`src/rtl/adder_accumulator_pkg.sv`:
```
// rtl/adder_accumulator_pkg.sv - shared constants, state encoding and overflow helper for adder_accumulator
package adder_accumulator_pkg;

  localparam int DATA_W = 4;

  typedef logic [1:0] state_t;

  localparam state_t ST_IDLE   = 2'd0;
  localparam state_t ST_SETTLE = 2'd1;
  localparam state_t ST_RESULT = 2'd2;

  localparam logic [DATA_W-1:0] SAT_POS = 4'b0111;
  localparam logic [DATA_W-1:0] SAT_NEG = 4'b1000;

  localparam logic [3:0] COUNT_MAX = 4'd15;

  // Signed overflow of a + b = s: operands agree in sign and the sum disagrees.
  function automatic logic signed_ovf(input logic [DATA_W-1:0] a,
                                      input logic [DATA_W-1:0] b,
                                      input logic [DATA_W-1:0] s);
    return (a[DATA_W-1] == b[DATA_W-1]) && (s[DATA_W-1] != a[DATA_W-1]);
  endfunction

endpackage

```
`src/rtl/adder_accumulator_settle_timer.sv`:
```
// rtl/adder_accumulator_settle_timer.sv - loadable down-counter with zero flag timing the adder settle window
module settle_timer #(
  parameter int SETTLE_CYCLES = 6,
  localparam int CW = (SETTLE_CYCLES > 1) ? $clog2(SETTLE_CYCLES) : 1
) (
  input  logic clk,
  input  logic reset_n,
  input  logic load,
  input  logic dec,
  output logic zero
);

  localparam logic [CW-1:0] LOAD_VAL = CW'(SETTLE_CYCLES - 1);

  logic [CW-1:0] cnt;

  // Load on operand acceptance, then count down to zero while settling.
  always_ff @(posedge clk or negedge reset_n) begin
    if (!reset_n) begin
      cnt <= '0;
    end else if (load) begin
      cnt <= LOAD_VAL;
    end else if (dec && (cnt != '0)) begin
      cnt <= cnt - 1'b1;
    end
  end

  assign zero = (cnt == '0);

endmodule

```
`src/rtl/adder_accumulator.sv`:
```
// rtl/adder_accumulator.sv - operand sequencer/accumulator around an external ripple adder; optional SATURATE_EN clamps on overflow
module adder_accumulator
  import adder_accumulator_pkg::*;
#(
  parameter int SETTLE_CYCLES = 6
) (
  input  logic              clk,
  input  logic              reset_n,
  input  logic              op_valid,
  output logic              op_ready,
  input  logic [DATA_W-1:0] op_data,
  input  logic              op_last,
  output logic [DATA_W-1:0] add_a,
  output logic [DATA_W-1:0] add_b,
  input  logic [DATA_W-1:0] add_sum,
  output logic              result_valid,
  input  logic              result_ready,
  output logic [DATA_W-1:0] result_sum,
  output logic              result_overflow,
  output logic [3:0]        result_count
);

  state_t            state;
  logic [DATA_W-1:0] acc;
  logic [DATA_W-1:0] b_q;
  logic              last_q;
  logic              ovf_sticky;
  logic [3:0]        count;

  logic              accept;
  logic              capture;
  logic              release_res;
  logic              timer_zero;
  logic              ovf;
  logic [DATA_W-1:0] acc_next;

  assign accept      = (state == ST_IDLE) && op_valid;
  assign capture     = (state == ST_SETTLE) && timer_zero;
  assign release_res = (state == ST_RESULT) && result_ready;

  settle_timer #(
    .SETTLE_CYCLES(SETTLE_CYCLES)
  ) u_timer (
    .clk     (clk),
    .reset_n (reset_n),
    .load    (accept),
    .dec     (state == ST_SETTLE),
    .zero    (timer_zero)
  );

  // Overflow is judged from the adder's operands and sum, not from any adder flag.
  assign ovf = signed_ovf(acc, b_q, add_sum);

`ifdef SATURATE_EN
  // Clamp toward the sign of the running total when the add overflows.
  always_comb begin
    acc_next = add_sum;
    if (ovf) begin
      acc_next = acc[DATA_W-1] ? SAT_NEG : SAT_POS;
    end
  end
`else
  // Plain modulo-16 wrap.
  always_comb begin
    acc_next = add_sum;
  end
`endif

  // Sequencer: accept operand, hold adder inputs through settle, capture, report.
  always_ff @(posedge clk or negedge reset_n) begin
    if (!reset_n) begin
      state      <= ST_IDLE;
      acc        <= '0;
      b_q        <= '0;
      last_q     <= 1'b0;
      ovf_sticky <= 1'b0;
      count      <= '0;
    end else begin
      case (state)
        ST_IDLE: begin
          if (accept) begin
            b_q    <= op_data;
            last_q <= op_last;
            state  <= ST_SETTLE;
          end
        end
        ST_SETTLE: begin
          if (capture) begin
            acc        <= acc_next;
            ovf_sticky <= ovf_sticky | ovf;
            count      <= (count == COUNT_MAX) ? COUNT_MAX : count + 4'd1;
            state      <= last_q ? ST_RESULT : ST_IDLE;
          end
        end
        ST_RESULT: begin
          if (release_res) begin
            acc        <= '0;
            ovf_sticky <= 1'b0;
            count      <= '0;
            state      <= ST_IDLE;
          end
        end
        default: state <= ST_IDLE;
      endcase
    end
  end

  assign op_ready        = (state == ST_IDLE);
  assign result_valid    = (state == ST_RESULT);
  assign add_a           = acc;
  assign add_b           = b_q;
  assign result_sum      = acc;
  assign result_overflow = ovf_sticky;
  assign result_count    = count;

endmodule

```
`config.mk`:
```
export PLATFORM = ihp-sg13g2
export DESIGN_NAME = adder_accumulator
export DESIGN_NICKNAME = d
export VERILOG_FILES = /design/src/rtl/adder_accumulator_pkg.sv /design/src/rtl/adder_accumulator_settle_timer.sv /design/src/rtl/adder_accumulator.sv
export SDC_FILE = /design/constraint.sdc
export NUM_CORES = 1
export LEC_CHECK = 0
export ABC_CLOCK_PERIOD_IN_PS = 1900
export BUFFER_PORTS_ARGS = -buffer_cell sg13g2_buf_2
export CORE_AREA = 24 24 87 90
export CTS_BUF_LIST = sg13g2_buf_8
export DETAILED_ROUTE_END_ITERATION = 12
export DIE_AREA = 0 0 111 114
export PLACE_DENSITY_LB_ADDON = 0.25
export SYNTH_ARGS = -nofsm -noshare
export SYNTH_HDL_FRONTEND = slang
export SYNTH_SLANG_ARGS = --single-unit
export TNS_END_PERCENT = 1
```
`constraint.sdc`:
```
create_clock -name clk -period 1.9 [get_ports clk]
set_clock_uncertainty 0.2 [all_clocks]
set_input_delay 0.095 -clock clk [delete_from_list [all_inputs] [get_ports clk]]
set_output_delay 0.095 -clock clk [all_outputs]
set_load 0.01 [all_outputs]
```
* Word level (Yosys, flattened, before mapping)
Cells that the tools add are included.
** Storage, ports and cells
- Register bits :: 19
- Latch bits :: 0
- Memory bits (writable) :: 0
- Memory bits (read-only) :: 0
- Input port bits :: 13
- Output and inout port bits :: 19
- Logic and storage cells :: 47
- Memories :: 0
** Operators by class
- Add/sub/neg operators :: 2
- Multiply operators :: 0
- Div/mod/pow operators :: 0
- Magnitude comparators :: 0
- Equal/unequal tests :: 8
- Shifts and indexed selects :: 0
- Multiplexer cells :: 16
- Bitwise gates (word level) :: 1
- Reductions and logical operators :: 13
** Operators with widths (number)
- 4-bit 2-to-1 mux :: 4
- 4-bit case mux with 2 select lines :: 2
- 2-bit 2-to-1 mux :: 4
- 3-bit 2-to-1 mux :: 2
- 2-bit case mux with 3 select lines :: 1
- 3-bit AND reduction :: 2
- 1-bit logical AND :: 5
- 4-bit by 1-bit adder with 4-bit output, second input constant :: 1
- 4-bit == test, second input constant :: 1
- 2-bit by 1-bit inequality test with 1-bit output, second input constant :: 2
- 2-bit nonzero test :: 2
- 3-bit zero test :: 1
- 3-bit nonzero test :: 1
- 3-bit by 1-bit subtractor with 3-bit output, second input constant :: 1
- 2-bit by 1-bit == test with 1-bit output, second input constant :: 1
- 2-bit == test, second input constant :: 1
- 2-bit zero test :: 1
- 1-bit 2-to-1 mux :: 2
- 2-bit inequality test, second input constant :: 1
- 1-bit case mux with 2 select lines :: 1
- 2-bit AND reduction :: 1
- 1-bit == test :: 1
- 1-bit inequality test :: 1
- 1-bit bitwise OR :: 1

* Longest topological paths before layout
Gate-level depths: netlist of the first run.
- Depth after elaboration :: 5
- Gate-level depth with buffers :: 4
- Gate-level depth less buffers :: 3

* Hierarchy
Synthesis of the first run repeated with hierarchy kept, for this count alone.
** Second synthesis, totals
- Cells, all modules :: 86
- Area, all modules :: 1563.8 um2
** By module, submodules not included
- adder_accumulator :: instances 1, cells each 71, area each 1308.0 um2, seq. area each 783.8 um2
- settle_timer :: instances 1, cells each 15, area each 255.8 um2, seq. area each 147.0 um2

* Least setup slack after synthesis of the first run
No wires, ideal clock.
- Path type :: flip-flop to flip-flop
- Start :: register state[0]
- End :: register b_q[3], in the netlist add_b[3]
- Library setup time :: 0.122 ns
- Arrival :: 0.702 ns
- Data required time :: 1.578 ns
- Slack :: 0.876 ns
- Cell stages (with the launch flop) :: 5
- Buffers on the path :: 1
- Period minus slack after synthesis :: 1.024 ns
- Cell sequence :: dfrbpq_1 nor2_1 and2_1 buf_2 mux2_1
** Between the ends
- Cells in the longest elaborated chain, start to end :: 3
** Ends and longest elaborated chain
- from (decl) :: line adder_accumulator.sv:23 : state_t state;
- from (signal assigned) :: line adder_accumulator.sv:92 : state <= last_q ? ST_RESULT : ST_IDLE;
- 2-bit zero test *
- via op_ready :: line adder_accumulator.sv:10 : output logic op_ready,
- 1-bit logical AND :: line adder_accumulator.sv:37 : assign accept = (state == ST_IDLE) && op_valid;
- 2-bit AND reduction (no source line) *
- to (signal assigned) :: line adder_accumulator.sv:82 : b_q <= op_data;
- to (decl) :: line adder_accumulator.sv:25 : logic [DATA_W-1:0] b_q;
The timed path passes the listed nets; every way through them passes the cells marked *.
A chain may end at the register's enable or synchronous reset.

* Worst setup path after layout of the first run
- Start :: input result_ready
- End :: register count[0], in the netlist result_count[0]
** Between the ends
- Cells in the longest elaborated chain, start to end :: 3
** Ends and longest elaborated chain
- from (decl) :: line adder_accumulator.sv:17 : input logic result_ready,
- 1-bit logical AND :: line adder_accumulator.sv:39 : assign release_res = (state == ST_RESULT) && result_ready;
- 2-bit by 1-bit inequality test with 1-bit output (no source line)
- 3-bit AND reduction (no source line)
- to (signal assigned) :: line adder_accumulator.sv:91 : count <= (count == COUNT_MAX) ? COUNT_MAX : count + 4'd1;
- to (decl) :: line adder_accumulator.sv:28 : logic [3:0] count;
Every way passes these cells.

==> flow_summary.toml, run 1 <==
[outcome]
outcome = "complete, no violations"

[sta]
maxSlewViolCount = 0
max_clock_freq_ghz = 0.837
tightest_slew_ns = 0.217
hold_ws_ns = 0.0935
tns_ns = 0
period_minus_slack_ns = 1.19
drv_fanout = 0
fin_crit_sh = 0.629
setup_viol = 0
rsz0062_at_grt = "no"
finalHoldViolCount = 0
relSlewSlack = 0.913

[setup_path]
critPathMaxFanout = 8
crit_arrival_ns = 1.02
cp_cell_sequence = "dlygate4sd3_1 > buf_2 > nand3b_1 > buf_1 > and2_1 > mux2_1"
cp-start-kind = "primary input"
setup.worst_path.class = "in2reg"
slowest_stage = "dlygate4sd3_1"
max_stage_delay_ns = 0.35
r2r_slack_ns = 0.79
end_kind = "register"
worst_ep_required_time_ns = 1.72

[detailed_routing]
via_count = 757
drtIter0Drc = 47
post_drt_wl_per_cell_um = 25.4
via_per_inst = 5.65
antenna_left = 0
drc = 0
finalWirelength_um = 3400
wl_metal2_um = 1680
wl_metal3_um = 1680
dr_wl_metal4_um = 32
first_pass_iters = 4

[global_route]
grt_pass1_wl_um = 5430
grt_pass1_vias = 813
antenna_found_initial = 0
grtUsageTotal = 0.0408
grt_max_degree = 9
overflow = 0

[min_path]
hp-class = "reg2reg"

[placement]
portBuffers = 31
place_congestion = 0.543
hpwl_um = 2540

[yosys]
syn_area_per_cell_sq_um = 18.6
mappedNetlistNets = 101
ys_seq_area_frac = 0.570
synth_seq_cells = 19
syn_inst = 88
synth_area_sq_mm = 0.00163
synth.distinct_cells = 19
yosys_warnings = 1

[power_and_ir_drop]
swShare = 0.264
clkPwrFrac = 0.168
p_per_area_mw_per_mm2 = 815
seqPwrFrac = 0.514
intPower_mw = 1.32
combPwrFrac = 0.319
switchingPower_mw = 0.476
peakVddDrop_v = 0.00432
p_leak_nw = 118

[floorplanning]
die_y_um = 114
io_pins = 32
die_w_um = 111
die-area_sq_mm = 0.0127
nWellTaps = 0
num_rows = 16
start_util = 0.429
core_area_sq_mm = 0.00380

[cts]
cts_buffers = 5
cts_tree = "done"
post_cts_resize_count = 0
clk_path_buf_depth = 2
clock-sinks = 19
root_buffer = "buf_8"
cts_max_level = 2
clk_latency_ns = 0.14
clk_pin_slew_ns = 0.03

[cells_and_area]
diodes = 0
area_delta_synth_final_pct = 35.3
final_nets = 148
drive_gt1_frac = 0.291

[run]
drv_cap = 0
## cells by family after synthesis
kind of cell | share of synthesized area
muxes | 0.122
AOI/OAI and AO/OA | 0.0999
buffers and inverters | 0.0545
and+or+nand+nor | 0.153
DFF | 0.570
## power by group through the flow
| stage | logic (mW) | registers [mW] | clock network, mW |
|---|---|---|---|
| finish | 0.574 | 0.925 | 0.302 |
| floorplan | 0.342 | 0.933 | 0 |
| global placement | 0.558 | 0.924 | 0 |
| CTS | 0.586 | 0.927 | 0.308 |
| detailed placement | 0.566 | 0.931 | 0 |
| global route | 0.641 | 0.954 | 0.326 |
## synthesized netlist by cell type, drive strengths merged
cell type	instances	share of area
dfrbpq	19	0.57
mux2	11	0.12
o21ai	9	0.050
and2	8	0.044
inv	8	0.027
buf	6	0.028
a22oi	5	0.033
nand2	5	0.024
nor2b	5	0.030
nor2	4	0.018
a21oi	3	0.017
and3	1	0.0078
nand2b	1	0.0056
nand3	1	0.0056
nand3b	1	0.0078
nor3	1	0.010
## repair_timing
action | 4_1_cts | 5_1_grt
endpoints found under the setup margin | 0 | 0
setup buffers | 0 | 0
hold buffers | 12 | 0
endpoints found under the hold margin | 16 | 0
## layout by cell type (no fill, tap or decap), drive strengths merged
cell type	synthesis	final
o21ai	9	9
nand2	5	5
dfrbpq	19	19
nor2	4	4
a22oi	5	5
nand3	1	1
nor2b	5	5
and2	8	8
a21oi	3	3
dlygate4sd3	0	12
and3	1	1
inv	8	9
mux2	11	11
buf	6	39
nand2b	1	1
nor3	1	1
nand3b	1	1
## final cells by class
| type | instances | area, sq um |
|---|---|---|
| fillers | 195 | 1590 |
| inverters | 8 | 43.5 |
| multi-input cells | 55 | 613 |
| repair buffers | 46 | 499 |
| flip-flops and latches | 19 | 931 |
| clock buffers | 5 | 118 |
| clock inverters | 1 | 5.44 |
## layer usage
metal / share of wire / track usage
Metal4: 0.0094 / 0
Metal2: 0.49 / 0.0964
Metal3: 0.50 / 0.0699
Metal5: 0 / 0
## metrics by stage
step                      instance area, sq um  instances  setup WS [ns]   util  power (mW)
final                                     2210        134          0.705  0.581        1.80
after global routing                      2210        134          0.657  0.581        1.92
after CTS                                 2210        134          0.707  0.581        1.82
after detailed placement                  1890        116          0.788  0.497        1.50
after global placement                    1890        116          0.823  0.497        1.48
after floorplan                           1630         88          0.876      -        1.28
## critical path, delay by kind of cell
kind	cells	cell delay, ns
mux	1	0.11
simple gates	2	0.21
buf+inv	3	0.61
## state kept, by name (all words and copies together), names as in the netlist
name / count
last_q: 1
result_count: 4
result_overflow: 1
state: 2
add_b: 4
u_timer.cnt: 3
add_a: 4
## path summary, 6_finish.rpt
kind / startpoint / to / cells past startpoint
max in group asynchronous: reset_n / add_a[0] / 3
hold / removal: result_overflow / result_overflow / 2
setup / recovery: result_ready / result_count[0] / 6
hold reg to reg: result_overflow / result_overflow / 2
min in group asynchronous: reset_n / add_b[1] / 2
setup reg to reg: state[1] / add_a[3] / 3
Power figures use the tool's default switching activity.
==> run 2: changes to the inputs <==
Settings changed: ABC_AREA from default to 1, ABC_CLOCK_PERIOD_IN_PS 1900 to 1110.
Clock period 1.9 ns to 1.11 ns, I/O delays scaled along.
==> run 2 against run 1 <==
Highest routed layer unchanged; final cell count rose by 16%; first-iteration DRC count rose by 53%; global-route usage grew 0.17 points; synthesized cell count up 20%; clock power up 70%.
==> flow_summary.toml, run 2 <==
[outcome]
outcome = "complete, no violations"

[yosys]
netlist_top_cells_area = "dfrbpq_1, nand2_1, nand3_1"
synth_top_flop_cell = "dfrbpq_1"
syn_area_per_cell_sq_um = 15.9
synthMostInstantiatedCell = "nand2_1"
ys_seq_area_frac = 0.552
synth_area_sq_mm = 0.00169
synth_top_cell_by_area = "dfrbpq_1"
synthDominantCellAreaShare = 0.552
yosys-top-cells-count = "nand2_1, dfrbpq_1, nand3_1"
synth.distinct_cells = 18
synth_seq_cells = 19
syn_inst = 106
mappedNetlistNets = 119
yosys_warnings = 1

[cts]
cts_tree = "done"
clk_pin_slew_ns = 0.03
postCtsSetupBuffers = 0
cts_buffers = 5
root_buffer = "buf_8"
clk_path_buf_depth = 2
cts_max_level = 2
clock-sinks = 19
clk_latency_ns = 0.14

[floorplanning]
start_util = 0.444
die_y_um = 114
core_area_sq_mm = 0.00380
nWellTaps = 0
num_rows = 16
die_w_um = 111
die-area_sq_mm = 0.0127
io_pins = 32

[placement]
place_congestion = 0.509
dp_cells = 139
portBuffers = 31
hpwl_um = 2790

[setup_path]
setup.worst_path.class = "in2reg"
end_kind = "register"
slowest_stage = "dlygate4sd3_1"
worst_ep_required_time_ns = 0.93
rr_worst_depth = 4
cp-start-kind = "primary input"
max_stage_delay_ns = 0.36
crit_arrival_ns = 0.87
critPathMaxFanout = 8
cp_cell_sequence = "dlygate4sd3_1 > buf_2 > nand2_2 > buf_1 > nand3_1 > nand2_1"

[global_route]
grt_pass1_wl_um = 5580
grt_max_degree = 9
antenna_found_initial = 0
grt_pass1_vias = 881
overflow = 0
grtUsageTotal = 0.0425

[detailed_routing]
dr_wl_metal4_um = 20
wl_metal3_um = 1410
finalWirelength_um = 3510
drc = 0
via_per_inst = 5.16
antenna_left = 0
wl_metal2_um = 2080
drtIter0Drc = 72
first_pass_iters = 4
post_drt_wl_per_cell_um = 22.5
via_count = 805

[min_path]
hp-class = "in2reg"
min_path_cells = 4

[cells_and_area]
area_delta_synth_final_pct = 35.3
diodes = 0
final_nets = 170
final_cell_mix = "buf_2, nand2_1, dfrbpq_1"
final_cells = 156
drive_gt1_frac = 0.301
final_common_cell = "buf_2"

[sta]
finalHoldViolCount = 0
rsz0062_at_grt = "no"
drv_fanout = 0
max_clock_freq_ghz = 0.954
tns_ns = 0
tightest_slew_ns = 0.231
maxSlewViolCount = 0
setup_viol = 0
fin_crit_sh = 0.944
period_minus_slack_ns = 1.05
relSlewSlack = 0.908

[power_and_ir_drop]
peakVddDrop_v = 0.0183
p_leak_nw = 110
p_per_area_mw_per_mm2 = 1300

[run]
drv_cap = 0
## run 2: changes by cell type after synthesis, sizes merged, moves of 2 or more
cell and delta:
nand2 +28, nand3 +14, and2 -8, mux2 -7, o21ai -7, a22oi -4, nor2 +4, inv +2
nor2b -2, xnor2 +2
## run 2: final timing paths
check | start | end | slack [ns]
min in group asynchronous | reset_n | add_b[2] | 0.29
max | result_ready | add_a[0] | 0.06
max in group asynchronous | reset_n | result_count[2] | 0.13
min reg2reg | add_a[0] | add_a[0] | 0.11
max reg2reg | state[1] | last_q | 0.08
min | op_valid | add_b[0] | 0.09
## run 2: power breakdown
part	internal [mW]	switching, mW	total [mW]
combinational	0.443	0.468	0.912
clock	0.334	0.179	0.513
sequential	1.37	0.166	1.54
total	2.15	0.813	2.96
## run 2: final cells by class
cell class              instances  area [sq um]
inverters                      10          59.9
clock buffers                   5           118
flip-flops and latches         19           933
repair buffers                 50           523
fillers                       213          1520
multi-input cells              71           644
clock inverters                 1          5.44
## run 2: per-layer routing
metal   vias to the layer above  share of wire  track usage
Metal2                      355           0.59        0.111
Metal3                        4           0.40       0.0651
Metal5                        -              0            0
Metal4                        0         0.0057            0
Metal1                      446              -            -
## run 2: kinds of logic (layout without fill, tap and decap cells)
| group | count (synthesis) | after routing | share of synthesized area |
|---|---|---|---|
| AND/OR/NAND/NOR | 60 | 60 | 0.294 |
| flip-flops | 19 | 19 | 0.552 |
| multiplexers | 4 | 4 | 0.0430 |
| XOR/XNOR | 2 | 2 | 0.0172 |
| AO/OA/AOI/OAI | 5 | 5 | 0.0279 |
| buffers and inverters | 16 | 66 | 0.0667 |
## run 2: through the flow
stage / util / setup slack, ns / hold WS (ns) / power (mW) / instance area [sq um]
after floorplan: - / 0.142 / -0.0635 / 2.07 / 1690
after global placement: 0.520 / 0.101 / 0.0157 / 2.41 / 1980
after detailed placement: 0.520 / 0.0836 / 0.0171 / 2.44 / 1980
after CTS: 0.599 / 0.0706 / 0.0800 / 2.98 / 2280
after global routing: 0.600 / 0.00332 / 0.113 / 3.16 / 2280
final: 0.600 / 0.0619 / 0.0907 / 2.96 / 2280
## run 2: critical path, delay by kind of cell
| family | cells | cell delay, ns |
|---|---|---|
| buf+inv | 3 | 0.60 |
| simple gates | 3 | 0.22 |
## run 2: what timing repair did
| action | in CTS | in global routing |
|---|---|---|
| endpoints found under the setup margin | 0 | 2 |
| gates resized for setup | 0 | 2 |
| endpoints found under the hold margin | 13 | 0 |
| hold buffers | 11 | 0 |
==> run 3: changes to the inputs <==
Settings changed: ABC_CLOCK_PERIOD_IN_PS 1110 to 1000, GPL_ROUTABILITY_DRIVEN from default to 0, PLACE_DENSITY from default to 0.74, PLACE_DENSITY_LB_ADDON 0.25 to default.
Clock period 1.11 ns to 1 ns, I/O delays scaled along.
==> run 3 against run 2 <==
Total power increased by 14%; design area increased by 4.2%; first-iteration DRC count decreased by 68%; sequential power increased by 8%; setup slack got worse by 0.057 ns; sequential cell count unchanged; register-to-register slack got worse by 0.08 ns; via count increased by 4.5%; critical path type is now reg2reg; highest routed layer unchanged.
==> flow_summary.toml, run 3 (same netlist as run 2, synthesis figures left out) <==
[outcome]
outcome = "complete, no violations"

[sta]
hold_ws_ns = 0.00915
tightest_slew_ns = 0.135
rsz0062_at_grt = "yes"
setup_viol = 0
drv_fanout = 0
fin_crit_sh = 0.995
max_clock_freq_ghz = 1.00
relSlewSlack = 0.946
tns_ns = 0
period_minus_slack_ns = 0.995
worst_slack_ns = 0.00452
maxSlewViolCount = 0
finalHoldViolCount = 0

[cts]
cts_max_level = 2
clock-sinks = 19
clk_latency_ns = 0.14
cts_tree = "done"
clk_pin_slew_ns = 0.03
root_buffer = "buf_8"
clk_path_buf_depth = 2
cts_buffers = 5

[setup_path]
end_kind = "register"
rr_worst_depth = 7
setup.worst_path.class = "reg2reg"
worst_ep_required_time_ns = 0.82
crit_arrival_ns = 0.82
cp-start-kind = "register"
reg2reg_to = "add_a[1]"
r2r_slack_ns = 0.005
r2r-start = "state[0]"
critPathMaxFanout = 8

[cells_and_area]
drive_gt1_frac = 0.339
final_cell_mix = "buf_2, nand2_1, nand3_1, dfrbpq_1, buf_1"
final_common_cell = "buf_2"
fin_area_sq_mm = 0.00238
final_nets = 179
final_cells = 165
area_delta_synth_final_pct = 41.0
fillers = 193
diodes = 0
post-route-util = 0.625

[global_route]
grt_max_degree = 9
overflow = 0
grt_pass1_vias = 864
antenna_found_initial = 0
grt_pass1_wl_um = 5560
grtUsageTotal = 0.0411

[min_path]
hold_start = "op_valid"
min_path_cells = 4
min_to = "state[0]"
hp-class = "in2reg"

[detailed_routing]
first_pass_iters = 4
drtIter0Drc = 23
via_per_inst = 5.10
antenna_left = 0
via_count = 841
drc = 0
post_drt_wl_per_cell_um = 21.6
finalWirelength_um = 3560

[floorplanning]
io_pins = 32
die_w_um = 111
die_y_um = 114
die-area_sq_mm = 0.0127
num_rows = 16
core_area_sq_mm = 0.00380
nWellTaps = 0
start_util = 0.444

[placement]
hpwl_um = 2700
placed_area_sq_mm = 0.00202
dp_slack_ns = 0.00247
dp_cells = 143
portBuffers = 31

[power_and_ir_drop]
p_leak_nw = 107
p_per_area_mw_per_mm2 = 1420
fin_total_pwr_mw = 3.39
peakVddDrop_v = 0.00975

[run]
drv_cap = 0
-- run 3: layer usage --
layer | global-route usage | routed length, um
Metal2 | 0.104 | 1980
Metal3 | 0.0656 | 1570
Metal4 | 0 | 13
Metal5 | 0 | 0
-- run 3: worst max-delay path by stage --
stage | endpoint | startpoint | depth (start not counted) | slack [ns]
global route | add_a[1] | state[0] | 7 | -0.06
finish | add_a[1] | state[0] | 7 | 0.005
detailed placement | add_a[2] | state[0] | 7 | 0.002
floorplan | add_a[0] | state[1] | 6 | 0.03
CTS | add_b[1] | state[1] | 4 | 0.0004
global placement | add_b[2] | state[1] | 4 | 0.04
-- run 3: critical path, stage by stage, from the launching register on --
cell and delay, ns:
dfrbpq_2 0.20, inv_2 0.03, nor2_2 0.06, nand3_1 0.11
buf_4 0.12, buf_1 0.07, nand3_1 0.04, nand2_1 0.05
-- run 3: final cells by class --
type	count	area [sq um]	area share
clock buffer	5	118	0.0496
inverter	10	61.7	0.0259
timing repair buffer	59	604	0.254
multi-input combinational	71	651	0.274
sequential	19	938	0.394
clock inverter	1	5.44	0.00229
-- run 3: power breakdown --
group	switching, mW	total (mW)	internal, mW
registers	0.143	1.67	1.53
clock network	0.192	0.563	0.370
logic	0.591	1.15	0.562
total	0.927	3.39	2.46
-- run 3: what timing repair did --
action / 4_1_cts / 5_1_grt
hold buffers: 11 / 0
pin swaps: 0 / 5
gates resized for setup: 1 / 8
setup buffers: 0 / 5
endpoints found under the hold margin: 16 / 0
setup endpoints to repair: 3 / 17
